[src/rtl/data_register.sv]
// Load-enable holding register with async active-low clear, load-status flags and a saturating load counter.
// Optional even-parity output r_par is enabled by defining DATA_REGISTER_PARITY_EN.
module data_register #(
  parameter int unsigned       WIDTH     = 8,
  parameter logic [WIDTH-1:0]  RESET_VAL = '0,
  parameter int unsigned       CNT_W     = 8
) (
  input  logic             clk,
  input  logic             rst,
  input  logic             ena,
  input  logic [WIDTH-1:0] data,
  output logic [WIDTH-1:0] r,
  output logic             loaded,
  output logic             changed,
  output logic [CNT_W-1:0] load_cnt
`ifdef DATA_REGISTER_PARITY_EN
  ,
  output logic             r_par
`endif
);

  always_ff @(posedge clk or negedge rst) begin
    if (!rst) begin
      r        <= RESET_VAL;
      loaded   <= 1'b0;
      changed  <= 1'b0;
      load_cnt <= '0;
    end else if (ena) begin
      r        <= data;
      loaded   <= 1'b1;
      changed  <= (data != r);
      // Saturate at all-ones instead of wrapping.
      if (load_cnt != '1) begin
        load_cnt <= load_cnt + CNT_W'(1);
      end
    end else begin
      changed  <= 1'b0;
    end
  end

`ifdef DATA_REGISTER_PARITY_EN
  always_ff @(posedge clk or negedge rst) begin
    if (!rst) begin
      r_par <= ^RESET_VAL;
    end else if (ena) begin
      r_par <= ^data;
    end
  end
`endif

endmodule

[config.mk]
export PLATFORM = ihp-sg13g2
export DESIGN_NAME = data_register
export DESIGN_NICKNAME = d
export VERILOG_FILES = /design/src/rtl/data_register.sv
export SDC_FILE = /design/constraint.sdc
export NUM_CORES = 1
export LEC_CHECK = 0
export ABC_AREA = 1
export BUFFER_PORTS_ARGS = -buffer_cell sg13g2_buf_2
export CORE_AREA = 30 30 93 96
export CTS_BUF_LIST = sg13g2_buf_2 sg13g2_buf_4 sg13g2_buf_8
export DETAILED_ROUTE_END_ITERATION = 8
export DIE_AREA = 0 0 123 126
export HOLD_SLACK_MARGIN = 0.1
export PLACE_DENSITY = 0.78
export REMOVE_ABC_BUFFERS = 1
export SYNTH_ARGS = -nofsm -noshare
export SYNTH_HDL_FRONTEND = slang
export SYNTH_SLANG_ARGS = --single-unit
[constraint.sdc]
create_clock -name clk -period 1.1 [get_ports clk]
set_input_delay 0.22 -clock clk [delete_from_list [all_inputs] [get_ports clk]]
set_output_delay 0.22 -clock clk [all_outputs]
set_load 0.05 [all_outputs]
[ihp-sg13g2_excerpts/config.mk]
# Excerpt of ihp-sg13g2/config.mk
# A value set with ?= is a default, which the design's own settings replace.
export DONT_USE_CELLS += \
sg13g2_lgcp_1 \
sg13g2_sighold \
sg13g2_slgcp_1 \
sg13g2_dfrbp_2
export IO_PLACER_V ?= Metal2
export IO_PLACER_H ?= Metal3
export MIN_ROUTING_LAYER    ?= Metal2
export MAX_ROUTING_LAYER    ?= Metal5
[ihp-sg13g2_excerpts/tech.lef]
# Excerpt of ihp-sg13g2/lef/sg13g2_tech.lef
LAYER Metal2
  TYPE ROUTING ;
  DIRECTION VERTICAL ;
  PITCH 0.48 ;
  WIDTH 0.20 ;
END Metal2
LAYER Metal3
  TYPE ROUTING ;
  DIRECTION HORIZONTAL ;
  PITCH 0.42 ;
  WIDTH 0.20 ;
END Metal3
LAYER Metal4
  TYPE ROUTING ;
  DIRECTION VERTICAL ;
  PITCH 0.48 ;
  WIDTH 0.20 ;
END Metal4
LAYER Metal5
  TYPE ROUTING ;
  DIRECTION HORIZONTAL ;
  PITCH 0.42 ;
  WIDTH 0.20 ;
END Metal5
# Excerpt of ihp-sg13g2/lef/sg13g2_stdcell.lef
SITE CoreSite
  CLASS CORE ;
  SIZE 0.48 BY 3.78 ;
END CoreSite
[ihp-sg13g2_excerpts/setRC.tcl]
# Excerpt of ihp-sg13g2/setRC.tcl
# kohm/um and pF/um, for estimates until the routed wires are extracted.
set_layer_rc -layer Metal2 -resistance 2.53519E-03 -capacitance 1.69121E-04
set_layer_rc -layer Metal3 -resistance 1.54329E-03 -capacitance 1.82832E-04
set_layer_rc -layer Metal4 -resistance 6.31424E-04 -capacitance 1.66454E-04
set_layer_rc -layer Metal5 -resistance 6.84051E-04 -capacitance 8.57431E-05
set_wire_rc -signal -resistance 2.07259E-03 -capacitance 1.73072E-04
set_wire_rc -clock -resistance 2.48603E-03 -capacitance 1.44812E-04
[ihp-sg13g2_excerpts/cells.lib]
/* Excerpt of the cell library that the flow read, with its values unchanged. Cells: for some kinds
   of gate, the type with the most total area after synthesis of the first run. It also covers part
   of the worst setup path after synthesis of the first run. Delay tables are given for some arcs of
   that path, cut to the rows and columns near its slews and loads. Other cells, attributes and
   tables are omitted. */
/* ihp-sg13g2/lib/sg13g2_stdcell_typ_1p20V_25C.lib */
library (sg13g2_stdcell_typ_1p20V_25C) {
  delay_model : table_lookup;
  capacitive_load_unit (1,pf);
  leakage_power_unit : "1pW";
  time_unit : "1ns";
  voltage_unit : "1V";
  input_threshold_pct_fall : 50;
  input_threshold_pct_rise : 50;
  nom_temperature : 25;
  nom_voltage : 1.2;
  output_threshold_pct_fall : 50;
  output_threshold_pct_rise : 50;
  slew_lower_threshold_pct_fall : 20;
  slew_lower_threshold_pct_rise : 20;
  slew_upper_threshold_pct_fall : 80;
  slew_upper_threshold_pct_rise : 80;
  operating_conditions (sg13g2_stdcell_typ_1p20V_25C) {
    process : 1;
    temperature : 25;
    voltage : 1.2;
  }
  lu_table_template (TIMING_DELAY_7x7ds1) {
    variable_1 : input_net_transition;
    variable_2 : total_output_net_capacitance;
  }
  cell (sg13g2_dfrbpq_1) {
    area : 48.9888;
    cell_leakage_power : 510.516;
    pin (Q) {
      direction : "output";
      function : "IQ";
      max_capacitance : 0.3;
      timing () {
        related_pin : "CLK";
        timing_sense : non_unate;
        timing_type : rising_edge;
        cell_rise (TIMING_DELAY_7x7ds1) {
          index_1 ("0.0186, 0.0966");
          index_2 ("0.039, 0.0648, 0.108");
          values ( \
            "0.264872, 0.336742, 0.456284", \
            "0.303134, 0.374646, 0.494267" \
          );
        }
      }
    }
    pin (CLK) {
      direction : "input";
      capacitance : 0.00276968;
    }
    pin (D) {
      direction : "input";
      capacitance : 0.00141962;
    }
    pin (RESET_B) {
      direction : "input";
      capacitance : 0.00508666;
    }
    ff (IQ,IQN) {
      clear : "RESET_B'";
      clocked_on : "CLK";
      next_state : "D";
    }
  }
  cell (sg13g2_mux2_1) {
    area : 18.144;
    cell_leakage_power : 246.339;
    pin (X) {
      direction : "output";
      function : "(!S*A0)+(S*A1)";
      max_capacitance : 0.3;
    }
    pin (A0) {
      direction : "input";
      capacitance : 0.00278055;
    }
    pin (A1) {
      direction : "input";
      capacitance : 0.00288461;
    }
    pin (S) {
      direction : "input";
      capacitance : 0.00505031;
    }
  }
  cell (sg13g2_nand2_1) {
    area : 7.2576;
    pin (Y) {
      direction : "output";
      function : "!(A*B)";
      max_capacitance : 0.3;
      timing () {
        related_pin : "B";
        timing_sense : negative_unate;
        timing_type : combinational;
        cell_fall (TIMING_DELAY_7x7ds1) {
          index_1 ("0.0186, 0.0966");
          index_2 ("0.001, 0.0234");
          values ( \
            "0.0350609, 0.128175", \
            "0.0596944, 0.16506" \
          );
        }
      }
    }
    pin (A) {
      direction : "input";
      capacitance : 0.00288593;
    }
    pin (B) {
      direction : "input";
      capacitance : 0.00297812;
    }
  }
  cell (sg13g2_nand3_1) {
    area : 9.072;
    cell_leakage_power : 87.1848;
    pin (Y) {
      direction : "output";
      function : "!(A*B*C)";
      max_capacitance : 0.3;
      timing () {
        related_pin : "A";
        timing_sense : negative_unate;
        timing_type : combinational;
        cell_rise (TIMING_DELAY_7x7ds1) {
          index_1 ("0.0966, 0.174, 0.3294");
          index_2 ("0.001, 0.0234");
          values ( \
            "0.0492942, 0.132368", \
            "0.0610425, 0.166523", \
            "0.0764684, 0.219743" \
          );
        }
        cell_fall (TIMING_DELAY_7x7ds1) {
          index_1 ("0.0966, 0.174, 0.3294");
          index_2 ("0.001, 0.0234");
          values ( \
            "0.0694206, 0.217081", \
            "0.0856332, 0.252329", \
            "0.108146, 0.311207" \
          );
        }
      }
    }
    pin (A) {
      direction : "input";
      capacitance : 0.00287977;
    }
    pin (B) {
      direction : "input";
      capacitance : 0.00300949;
    }
    pin (C) {
      direction : "input";
      capacitance : 0.00297917;
    }
  }
  cell (sg13g2_nand4_1) {
    area : 10.8864;
    pin (Y) {
      direction : "output";
      function : "!(A*B*C*D)";
      max_capacitance : 0.3;
      timing () {
        related_pin : "A";
        timing_sense : negative_unate;
        timing_type : combinational;
        cell_fall (TIMING_DELAY_7x7ds1) {
          index_1 ("0.0966, 0.174");
          index_2 ("0.001, 0.0234");
          values ( \
            "0.0832838, 0.269501", \
            "0.101703, 0.302745" \
          );
        }
      }
    }
    pin (A) {
      direction : "input";
      capacitance : 0.00287103;
    }
    pin (B) {
      direction : "input";
      capacitance : 0.00301034;
    }
    pin (C) {
      direction : "input";
      capacitance : 0.00302907;
    }
    pin (D) {
      direction : "input";
      capacitance : 0.00299934;
    }
  }
  cell (sg13g2_nor3_2) {
    area : 16.3296;
    pin (Y) {
      direction : "output";
      function : "!(A+B+C)";
      max_capacitance : 0.6;
      timing () {
        related_pin : "C";
        timing_sense : negative_unate;
        timing_type : combinational;
        cell_rise (TIMING_DELAY_7x7ds1) {
          index_1 ("0.0966, 0.174, 0.3294, 0.6408");
          index_2 ("0.001, 0.0468");
          values ( \
            "0.0695274, 0.282839", \
            "0.0837911, 0.313448", \
            "0.103388, 0.372808", \
            "0.131708, 0.469908" \
          );
        }
      }
    }
    pin (A) {
      direction : "input";
      capacitance : 0.00575969;
    }
    pin (B) {
      direction : "input";
      capacitance : 0.0057518;
    }
    pin (C) {
      direction : "input";
      capacitance : 0.00557185;
    }
  }
  cell (sg13g2_xnor2_1) {
    area : 14.5152;
    cell_leakage_power : 194.767;
    pin (Y) {
      direction : "output";
      function : "!(A^B)";
      max_capacitance : 0.3;
    }
    pin (A) {
      direction : "input";
      capacitance : 0.00562179;
    }
    pin (B) {
      direction : "input";
      capacitance : 0.00508831;
    }
  }
}
# Use of the excerpt's cells after synthesis of the first run
[synth_cells_by_type]
columns = ["cell_type", "count", "total_area_um2"]
rows = [
  ["dfrbpq_1", 18, 881.8],
  ["mux2_1", 8, 145.2],
  ["nand3_1", 16, 145.2],
  ["xnor2_1", 7, 101.6],
  ["nand2_1", 8, 58.1],
  ["nor3_2", 1, 16.3],
  ["nand4_1", 1, 10.9],
  ["other types (10)", 22, 201.4],
  ["total", 81, 1560.4],
]

# Worst setup path after synthesis of the first run, arc by arc
# Ideal clock, no wire load.
[synth_launch]
path_kind = "flip-flop to flip-flop"
launch_clk_at_ns = 0.0000
[synth_path_arcs]
columns = ["cell_type", "arc", "edges", "in_slew_ns", "load_cap_pF", "arc_delay_ns"]
rows = [
  ["dfrbpq_1", "CLK to Q", "rise to rise", 0.0000, 0.0678, 0.3359],
  ["nand3_1", "A to Y", "rise to fall", 0.2809, 0.0159, 0.2283],
  ["nor3_2", "C to Y", "fall to rise", 0.1906, 0.0170, 0.1677],
  ["nand4_1", "A to Y", "rise to fall", 0.1616, 0.0171, 0.2412],
  ["nand3_1", "A to Y", "fall to rise", 0.2424, 0.0031, 0.0793],
  ["nand2_1", "B to Y", "rise to fall", 0.0671, 0.0014, 0.0523],
]
[synth_capture]
arrival_time_ns = 1.1046
required_ns = 0.9786
setup_slack_ns = -0.1260

==> summary.txt, run 1 <==
Logic synthesis
  • Area leader, netlist: dfrbpq_1
  • Syn_area_per_cell: between 15 and 20 µm²
  • Post-synth cell types: 17
  • Post-Syn Instances: about 80
  • Sequential-to-total area share from yosys stat: between 50% and 60%
  • Synth area leaders: dfrbpq_1, mux2_1, nand3_1
  • Syn. warnings: 1
  • Mapped cell area: 0.00156 mm²
  • Synthesized flop and latch total: 18
  • Top cell type's share of synthesized area: 56.5%

Floorplanning
  • N_taps: 0
  • DIE HEIGHT: 126 µm
  • I/O Pins: 29
  • DIE AREA: around 0.015 mm²
  • CORE AREA: around 0.0040 mm²
  • Initial Util: between 30% and 40%
  • Die X: between 100 and 150 µm
  • Rows: 17

Power
  • Sequential share of power: between 60% and 70%
  • Sw Share: between 20% and 30%
  • Pwr/cell area: 929 mW/mm²
  • Clk network pwr share: between 10% and 20%
  • Worst VDD drop: 0.00683 V
  • Switching power: 0.525 mW
  • P_int: approximately 1.3 mW
  • Combinational Power Share: between 20% and 30%
  • Pleak: 136 nW

Place
  • Setup WS pre-CTS: -1.03 ps
  • Dpl hpwl: 2670 µm
  • IO Port Bufs: 28
  • GPL Wtd Cong: between 0.5 and 0.6

Timing
  • Slew @ Worst Pin: ~190 ps
  • Hold Slack: roughly 230 ps
  • Hold Fails Final Rpt: 0
  • Final min period: about 1100 ps
  • Achievable Freq: around 930 MHz
  • Relative slew margins: 92.4%
  • Final period util: 97.7%
  • Setup violations, final: 0
  • Count of pins over their slew limit: 0
  • Pins over their fanout limit: 0
  • Clk_skew: roughly 4.6 ps
  • Worst Slack Setup Final: 24.8 ps

Global route
  • Vias in the first global route: roughly 750
  • Tot GR Track Use: under 10%
  • GRT overflow: 0
  • Antenna violations before repair: 0
  • First-pass GRT wire length: between 5000 and 6000 µm
  • Largest net degree at the start of global routing: 9

Clock tree
  • CTS clk-pin slew, worst paths: ~60 ps
  • Worst-Skew Late Latency: 190 ps
  • Total CTS buffers: 5
  • H-Tree Depth: 2
  • CTS tree: built
  • Clk root buf: buf_2
  • CTS Sinks: 18
  • Clk buf depth: 2

Critical path
  • Slowest cell on the critical path: dfrbpq_2
  • Critical path arrival: between 1000 and 1500 ps
  • Startpoint types: flip-flop
  • Critical Path RT: ~1200 ps
  • Crit-path most repeated cell: nand3_1
  • Critical-path maximum fanout: 7
  • Critical Path Max Stage Delay: around 220 ps
  • CP Capture Type: flip-flop
  • Critical-path cell list: nand3_1 > nor3_2 > nand3_1 > nand2_2 > nand3_1 > nand2_1
  • Crit path kind: reg -> reg

Drt
  • Avg WL per Cell: roughly 28 µm
  • Vias/cell: 5.76
  • DRT Pass-1 Iters: 4
  • DRT iter0 DRCs: between 40 and 50
  • Antenna-violating nets left: 0
  • Routed WL: roughly 3400 µm
  • Drt drc: 0
  • DR WL Metal4: between 100 and 150 µm
  • Routed vias: between 700 and 800
  • Routed Metal3 length: between 1500 and 2000 µm
  • Metal2 WL: around 1800 µm

Layout
  • # diodes: 0
  • Nets: ~130
  • Commonest non-fill, non-tap cells in the layout: buf_2, nand3_1, dfrbpq_1
  • Synth-to-Final Area Change: 23.8%
  • Most common cell after layout, fill and taps aside: buf_2
  • Fill cells: between 200 and 300
  • Share of layout cells above drive strength 1: around 31%

Worst hold path
  • Hold WC Path Type: in -> reg

Job
  • Maxcap violations: 0

Outcome
  • Outcome: finished, final reports clean
-- worst max-delay path, delay by kind of cell (launching register included) --
| kind | cells | cell delay [ps] |
|---|---|---|
| and+or+nand+nor | 6 | 730 |
| DFF | 1 | 220 |
-- stage by stage --
step / setup TNS, ps / cell area, µm² / instances / utilization, % / power, mW
after global placement: 0 / 1840 / 113 / 46.0 / 1.55
final: 0 / 1930 / 123 / 48.2 / 1.79
after floorplan: -797 / 1550 / 79 / - / 1.40
after detailed placement: -1.03 / 1840 / 113 / 46.0 / 1.56
after CTS: 0 / 1910 / 121 / 47.7 / 1.80
after global routing: -393 / 1930 / 123 / 48.2 / 1.88
-- power groups by stage --
stage	Sequential (mW)	Clock (mW)	Combinational (mW)
after floorplan	1.25	0	0.148
after global placement	1.08	0	0.472
after detailed placement	1.08	0	0.484
after CTS	1.07	0.249	0.483
after global routing	1.09	0.272	0.514
final	1.08	0.240	0.477
-- logic make-up after synthesis --
| family | synth area share, % |
|---|---|
| AO/OA/AOI/OAI | 2.91 |
| multiplexers | 9.30 |
| AND/OR/NAND/NOR | 18.4 |
| XOR/XNOR | 10.2 |
| flip-flops | 56.5 |
| buffers and inverters | 2.67 |
-- state kept, by name, summed over array words and instances, names as in the netlist --
signal    count
changed       1
r             8
loaded        1
load_cnt      8
-- what timing repair did --
item | 4_1_cts | 5_1_grt
pin swaps | 1 | 3
setup buffers | 1 | 2
hold buffers | 0 | 0
gates resized for setup | 0 | 2
setup endpoints to repair | 4 | 6
-- synthesized netlist by cell type --
master / instances
nand2_2: 1
nor2b_1: 2
nand3_1: 16
nand4_1: 1
nor2_1: 1
nor3_2: 1
nor4_1: 1
mux2_1: 8
buf_1: 2
o21ai_1: 2
nand2_1: 8
nand2b_1: 1
xnor2_1: 7
inv_1: 5
xor2_1: 4
dfrbpq_1: 18
a21oi_1: 3
-- final cells by class --
class / count / area, µm² / share of cell area, %
clock inverter: 2 / 10.9 / 0.563
inverter: 5 / 27.2 / 1.41
timing repair buffer: 37 / 327 / 16.9
sequential: 18 / 885 / 45.8
clock buffer: 5 / 45.4 / 2.35
multi-input combinational: 56 / 637 / 33.0
-- path summary, 6_finish.rpt --
check / slack (ps) / from / endpoint / cells after the start
hold reg to reg: 300 / loaded / loaded / 1
max in group asynchronous: 590 / rst / load_cnt[7] / 2
hold / removal: 230 / data[3] / r[3] / 2
setup reg to reg: 20 / load_cnt[1] / load_cnt[4] / 6
min in group asynchronous: 280 / rst / load_cnt[1] / 1
setup / recovery: 20 / load_cnt[1] / load_cnt[4] / 6
-- routing by layer --
layer	part of all wire (%)	GRT usage, %	vias to the layer above
Metal1	-	-	372
Metal2	52	7.26	316
Metal3	44	5.16	18
Metal4	3.0	0	2
Metal5	0.058	0	-
Power figures use the tool's default switching activity.
==> run 2: changes to the inputs <==
- CORE_AREA: 30 30 93 96 -> 22 22 85 88
- DIE_AREA: 0 0 123 126 -> 0 0 107 110
- SETUP_SLACK_MARGIN: unset -> 0.3
==> summary.txt, run 2 (same netlist as run 1, synthesis figures left out) <==
Power
  • Pleak: 130 nW (-4.3%)
  • Combinational Power Share: 35.4% (+8.8 points)
  • Worst VDD drop: 0.00451 V (-34%)
  • Sw Share: 27.5% (-1.8 points)
  • Sequential share of power: 52.9% (-7.2 points)
  • Pwr/cell area: 895 mW/mm² (-3.6%)
  • Power Total: 2.04 mW (+13%)
  • P_int: 1.48 mW (+16%)
  • Switching power: 0.559 mW (+6.5%)
  • Clk network pwr share: 11.7% (-1.7 points)

Drt
  • Metal2 WL: 1830 µm (+1.4%)
  • Routed Metal3 length: 1430 µm (-6.0%)
  • Antenna-violating nets left: 0 (unchanged)
  • Avg WL per Cell: 24.8 µm (-11%)
  • Highest Signal Layer: Metal4
  • DR WL Metal4: 47 µm (-54%)
  • DRT Pass-1 Iters: 4 (unchanged)
  • DRT iter0 DRCs: 67 (+43%)
  • Drt drc: 0 (unchanged)
  • Routed vias: 722 (+2.0%)
  • Vias/cell: 5.43 (-5.7%)
  • Routed WL: 3300 µm (-3.6%)

Timing
  • Setup violations, final: 0 (unchanged)
  • Slew @ Worst Pin: 227 ps (+35.3 ps)
  • Worst Slack Setup Final: 123 ps (+98.2 ps)
  • Hold Slack: 237 ps (+9.58 ps)
  • Fin Setup TNS: 0 ps (unchanged)
  • RSZ-0062 raised after global routing: true
  • Count of pins over their slew limit: 0 (unchanged)
  • Final period util: 88.8% (-8.9 points)
  • Relative slew margins: 91.0% (-1.4 points)
  • Final min period: 977 ps (-98.2 ps)
  • Clk_skew: 5.26 ps (+0.676 ps)
  • Hold Fails Final Rpt: 0 (unchanged)
  • Achievable Freq: 1020 MHz (+10%)
  • Pins over their fanout limit: 0 (unchanged)

Critical path
  • Delay-heaviest family, CP: simple AND/OR/NAND/NOR gates
  • Critical-path maximum fanout: 7 (unchanged)
  • R2R cell count: 6 (unchanged)
  • CP Capture Type: flip-flop
  • Bufs and invs on worst path: 0 (unchanged)
  • Critical path arrival: 1050 ps (-100 ps)
  • Cell depth of the worst setup path: 6 (unchanged)
  • Slowest cell on the critical path: dfrbpq_2
  • Critical Path Max Stage Delay: 200 ps (-20 ps)
  • Critical-path cell list: nand3_1 > nor3_2 > nand3_1 > nand2_2 > nand3_1 > nand2_1
  • Crit-path most repeated cell: nand3_1
  • Startpoint types: flip-flop
  • Critical Path RT: 1170 ps (about the same)
  • Crit path kind: reg -> reg

Place
  • IO Port Bufs: 28 (unchanged)
  • Placed Cells: 113 (unchanged)
  • Dpl hpwl: 2520 µm (-5.4%)
  • Cell Area, Placed: 0.00184 mm² (unchanged)
  • GPL Wtd Cong: 0.477 (-9.3%)
  • Setup WS pre-CTS: -56.0 ps (-54.9 ps)

Layout
  • Final standard cell area without fillers: 0.00228 mm² (+18%)
  • # diodes: 0 (unchanged)
  • Most common cell after layout, fill and taps aside: buf_2
  • Nets: 144 (+7.5%)
  • Final core utilization: 56.3% (+8.1 points)
  • Share of layout cells above drive strength 1: 34.6% (+3.7 points)
  • Commonest non-fill, non-tap cells in the layout: buf_2, nand3_1, buf_1, dfrbpq_1, buf_8
  • Top Registers: load_cnt x8, r x8
  • Synth-to-Final Area Change: 45.8%
  • Area occupied by multi-input gates: 648 µm² (+1.7%)
  • Register area: 891 µm² (+0.61%)
  • Final cell count without fillers: 133 (+8.1%)
  • Fill cells: 212 (-19%)

Floorplanning
  • Die X: 107 µm (-13%)
  • DIE HEIGHT: 110 µm (-13%)
  • N_taps: 0 (unchanged)
  • DIE AREA: 0.0118 mm² (-24%)
  • CORE AREA: 0.00404 mm² (+0.77%)
  • Initial Util: 38.6% (-0.30 points)
  • I/O Pins: 29 (unchanged)
  • Rows: 17 (unchanged)

Clock tree
  • CTS Sinks: 18 (unchanged)
  • CTS clk-pin slew, worst paths: 60 ps (about the same)
  • Clk root buf: buf_2
  • Total CTS buffers: 5 (unchanged)
  • Clk buf depth: 2 (unchanged)
  • H-Tree Depth: 2 (unchanged)
  • Worst-Skew Late Latency: 180 ps (about the same)
  • # hold bufs at CTS: 0 (unchanged)
  • CTS tree: built

Worst hold path
  • Hold WC Path Type: in -> async

Global route
  • Tot GR Track Use: 4.07% (+1.0 points)
  • GRT overflow: 0 (unchanged)
  • Largest net degree at the start of global routing: 9 (unchanged)
  • Antenna violations before repair: 0 (unchanged)
  • Vias in the first global route: 756 (+1.5%)
  • First-pass GRT wire length: 5030 µm (+0.56%)

Outcome
  • Outcome: finished, final reports clean

Job
  • Maxcap violations: 0 (unchanged)
[run 2: cell count changes in the layout (fill, tap and decap cells not counted), moves of 3 or more]
cell      before  now
buf_2         33   19
buf_8          0   13
buf_1          8   14
buf_4          1    5
dfrbpq_1      16   13
dfrbpq_2       2    5
[run 2: area by class of cell]
cell class / count / share of cell area, %
sequential: 18 / 39.2
timing repair buffer: 47 / 28.7
multi-input combinational: 56 / 28.5
clock buffer: 5 / 1.99
inverter: 5 / 1.20
clock inverter: 2 / 0.478
[run 2: power by group through the flow]
| stage | Sequential (mW) | Clock, mW | Combinational [mW] |
|---|---|---|---|
| 2_1_floorplan | 1.25 | 0 | 0.148 |
| 3_3_place_gp | 1.08 | 0 | 0.468 |
| 3_5_place_dp | 1.08 | 0 | 0.480 |
| 4_1_cts | 1.07 | 0.247 | 0.589 |
| 5_1_grt | 1.09 | 0.276 | 0.766 |
| 6_report | 1.08 | 0.238 | 0.721 |
[run 2: what timing repair did]
item / CTS / global route
endpoints found under the setup margin: 14 / 25
setup buffers: 7 / 6
gates resized for setup: 13 / 28
pin swaps: 4 / 3
gates cloned: 0 / 0
[run 2: worst paths after layout]
| kind | start | end | slack [ps] |
|---|---|---|---|
| worst min register to register | loaded | loaded | 300 |
| max in group asynchronous | rst | r[4] | 560 |
| worst max register to register | load_cnt[2] | load_cnt[5] | 120 |
| min in group clk | data[7] | r[7] | 240 |
| worst min-delay path | rst | r[2] | 240 |
| worst max-delay path | load_cnt[2] | load_cnt[5] | 120 |
[run 2: layer usage]
| layer | vias up | global-route usage (%) |
|---|---|---|
| Metal1 | 392 | - |
| Metal5 | - | 0 |
| Metal2 | 322 | 10.8 |
| Metal3 | 8 | 6.02 |
| Metal4 | 0 | 0 |
==> run 3: changes to the inputs <==
- MAX_ROUTING_LAYER: unset -> Metal4
==> summary.txt, run 3 (same netlist as run 1, synthesis figures left out) <==
Drt
  • Routed vias: 722 (unchanged)
  • Avg WL per Cell: 25.3 µm (+2.0%)
  • Antenna-violating nets left: 0 (unchanged)
  • Routed WL: 3320 µm (+0.45%)
  • Drt drc: 0 (unchanged)
  • DRT iter0 DRCs: 51 (-24%)
  • Vias/cell: 5.51 (+1.5%)
  • DRT Pass-1 Iters: 2 (-2)

Timing
  • Count of pins over their slew limit: 0 (unchanged)
  • Relative slew margins: 91.0% (about the same)
  • Clk_skew: 5.06 ps (-0.195 ps)
  • Hold Fails Final Rpt: 0 (unchanged)
  • Pins over their fanout limit: 0 (unchanged)
  • Slew @ Worst Pin: 225 ps (-1.98 ps)
  • Final min period: 982 ps (+5.33 ps)
  • Achievable Freq: 1020 MHz (-0.54%)
  • Fin Setup TNS: 0 ps (unchanged)
  • Setup violations, final: 0 (unchanged)
  • Final period util: 89.3% (+0.48 points)
  • RSZ-0062 raised after global routing: true

Power
  • Worst VDD drop: 0.00453 V (+0.46%)
  • Pwr/cell area: 898 mW/mm² (+0.30%)
  • Pleak: 131 nW (+0.71%)

Global route
  • Tot GR Track Use: 5.62% (+1.6 points)
  • First-pass GRT wire length: 5030 µm (-0.14%)
  • Vias in the first global route: 756 (unchanged)
  • Largest net degree at the start of global routing: 9 (unchanged)
  • Antenna violations before repair: 0 (unchanged)
  • GRT overflow: 0 (unchanged)

Critical path
  • Startpoint types: flip-flop
  • Crit path kind: reg -> reg
  • Critical-path cell list: nand3_1 > nor3_2 > nand3_1 > nand2_2 > nand3_1 > nand2_1
  • Crit-path most repeated cell: nand3_1
  • Delay-heaviest family, CP: simple AND/OR/NAND/NOR gates
  • Slowest cell on the critical path: dfrbpq_2
  • Bufs and invs on worst path: 0 (unchanged)
  • Critical path arrival: 1050 ps (about the same)
  • CP Capture Type: flip-flop
  • Critical-path maximum fanout: 7 (unchanged)
  • Critical Path RT: 1170 ps (about the same)
  • Critical Path Max Stage Delay: 200 ps (about the same)

Floorplanning
  • N_taps: 0 (unchanged)
  • Die X: 107 µm (unchanged)
  • I/O Pins: 29 (unchanged)
  • Initial Util: 38.6% (unchanged)
  • Rows: 17 (unchanged)
  • DIE AREA: 0.0118 mm² (unchanged)
  • CORE AREA: 0.00404 mm² (unchanged)
  • DIE HEIGHT: 110 µm (unchanged)

Layout
  • Final cell count without fillers: 131 (-1.5%)
  • # diodes: 0 (unchanged)
  • Top Registers: load_cnt x8, r x8
  • Nets: 142 (-1.4%)
  • Synth-to-Final Area Change: 45.5%
  • Most common cell after layout, fill and taps aside: buf_2
  • Commonest non-fill, non-tap cells in the layout: buf_2, nand3_1, buf_8, dfrbpq_1, buf_1
  • Final core utilization: 56.2% (-0.13 points)
  • Fill cells: 210 (-0.94%)
  • Share of layout cells above drive strength 1: 35.1% (+0.53 points)

Worst hold path
  • Hold WC Path Type: in -> async

Clock tree
  • Total CTS buffers: 5 (unchanged)
  • # hold bufs at CTS: 0 (unchanged)
  • Clk buf depth: 2 (unchanged)
  • CTS tree: built
  • Worst-Skew Late Latency: 180 ps (about the same)
  • CTS Sinks: 18 (unchanged)
  • Clk root buf: buf_2
  • H-Tree Depth: 2 (unchanged)
  • CTS clk-pin slew, worst paths: 60 ps (about the same)

Place
  • GPL Wtd Cong: 0.590 (+24%)
  • Dpl hpwl: 2520 µm (unchanged)
  • Placed Cells: 113 (unchanged)
  • IO Port Bufs: 28 (unchanged)

Job
  • Maxcap violations: 0 (unchanged)

Outcome
  • Outcome: finished, final reports clean
[run 3: cell types whose count changed in the layout (fill, tap and decap cells not counted), sizes merged]
cell,previous run,this run
buf,52,50
[run 3: stage by stage]
stage          area (µm²)  total power, mW  worst slack (ps)  hold slack [ps]
6_report             2270             2.04               118              238
5_1_grt              2270             2.12              15.8              220
4_1_cts              2030             1.90              95.6              225
3_5_place_dp         1840             1.56             -56.0              284
3_3_place_gp         1840             1.55              57.0              279
2_1_floorplan        1550             1.40              -126              317
[run 3: area by class of cell]
cell class	instances	area, µm²	share of cell area (%)
clock inverters	2	10.9	0.480
multi-input cells	56	648	28.5
flip-flops and latches	18	891	39.2
repair buffers	45	648	28.5
inverters	5	27.2	1.20
clock buffers	5	45.4	2.00
[run 3: power by group]
part	switching, mW	internal (mW)
registers	0.0669	1.01
clock network	0.144	0.0958
logic	0.351	0.367
total	0.562	1.48
[run 3: timing repair]
item                       CTS  global route
resized for setup           13            29
setup endpoints to repair   14            25
pin swaps                    4             3
setup buffers                7             4
[run 3: per-layer routing]
metal / vias up / track usage [%] / wire length (µm)
Metal1: 387 / - / -
Metal2: 329 / 10.6 / 1840
Metal3: 6 / 6.11 / 1450
Metal4: 0 / 0 / 26
Metal5: - / - / 0
[run 3: path summary, 6_finish.rpt]
kind                              from  cells after the start  slack [ps]     endpoint
setup / recovery           load_cnt[2]                      6         120  load_cnt[5]
hold / removal                     rst                      1         240         r[2]
setup reg to reg           load_cnt[2]                      6         120  load_cnt[5]
hold reg to reg                 loaded                      1         300       loaded
max in group asynchronous          rst                      2         560         r[4]
min in group clk               data[7]                      2         240         r[7]
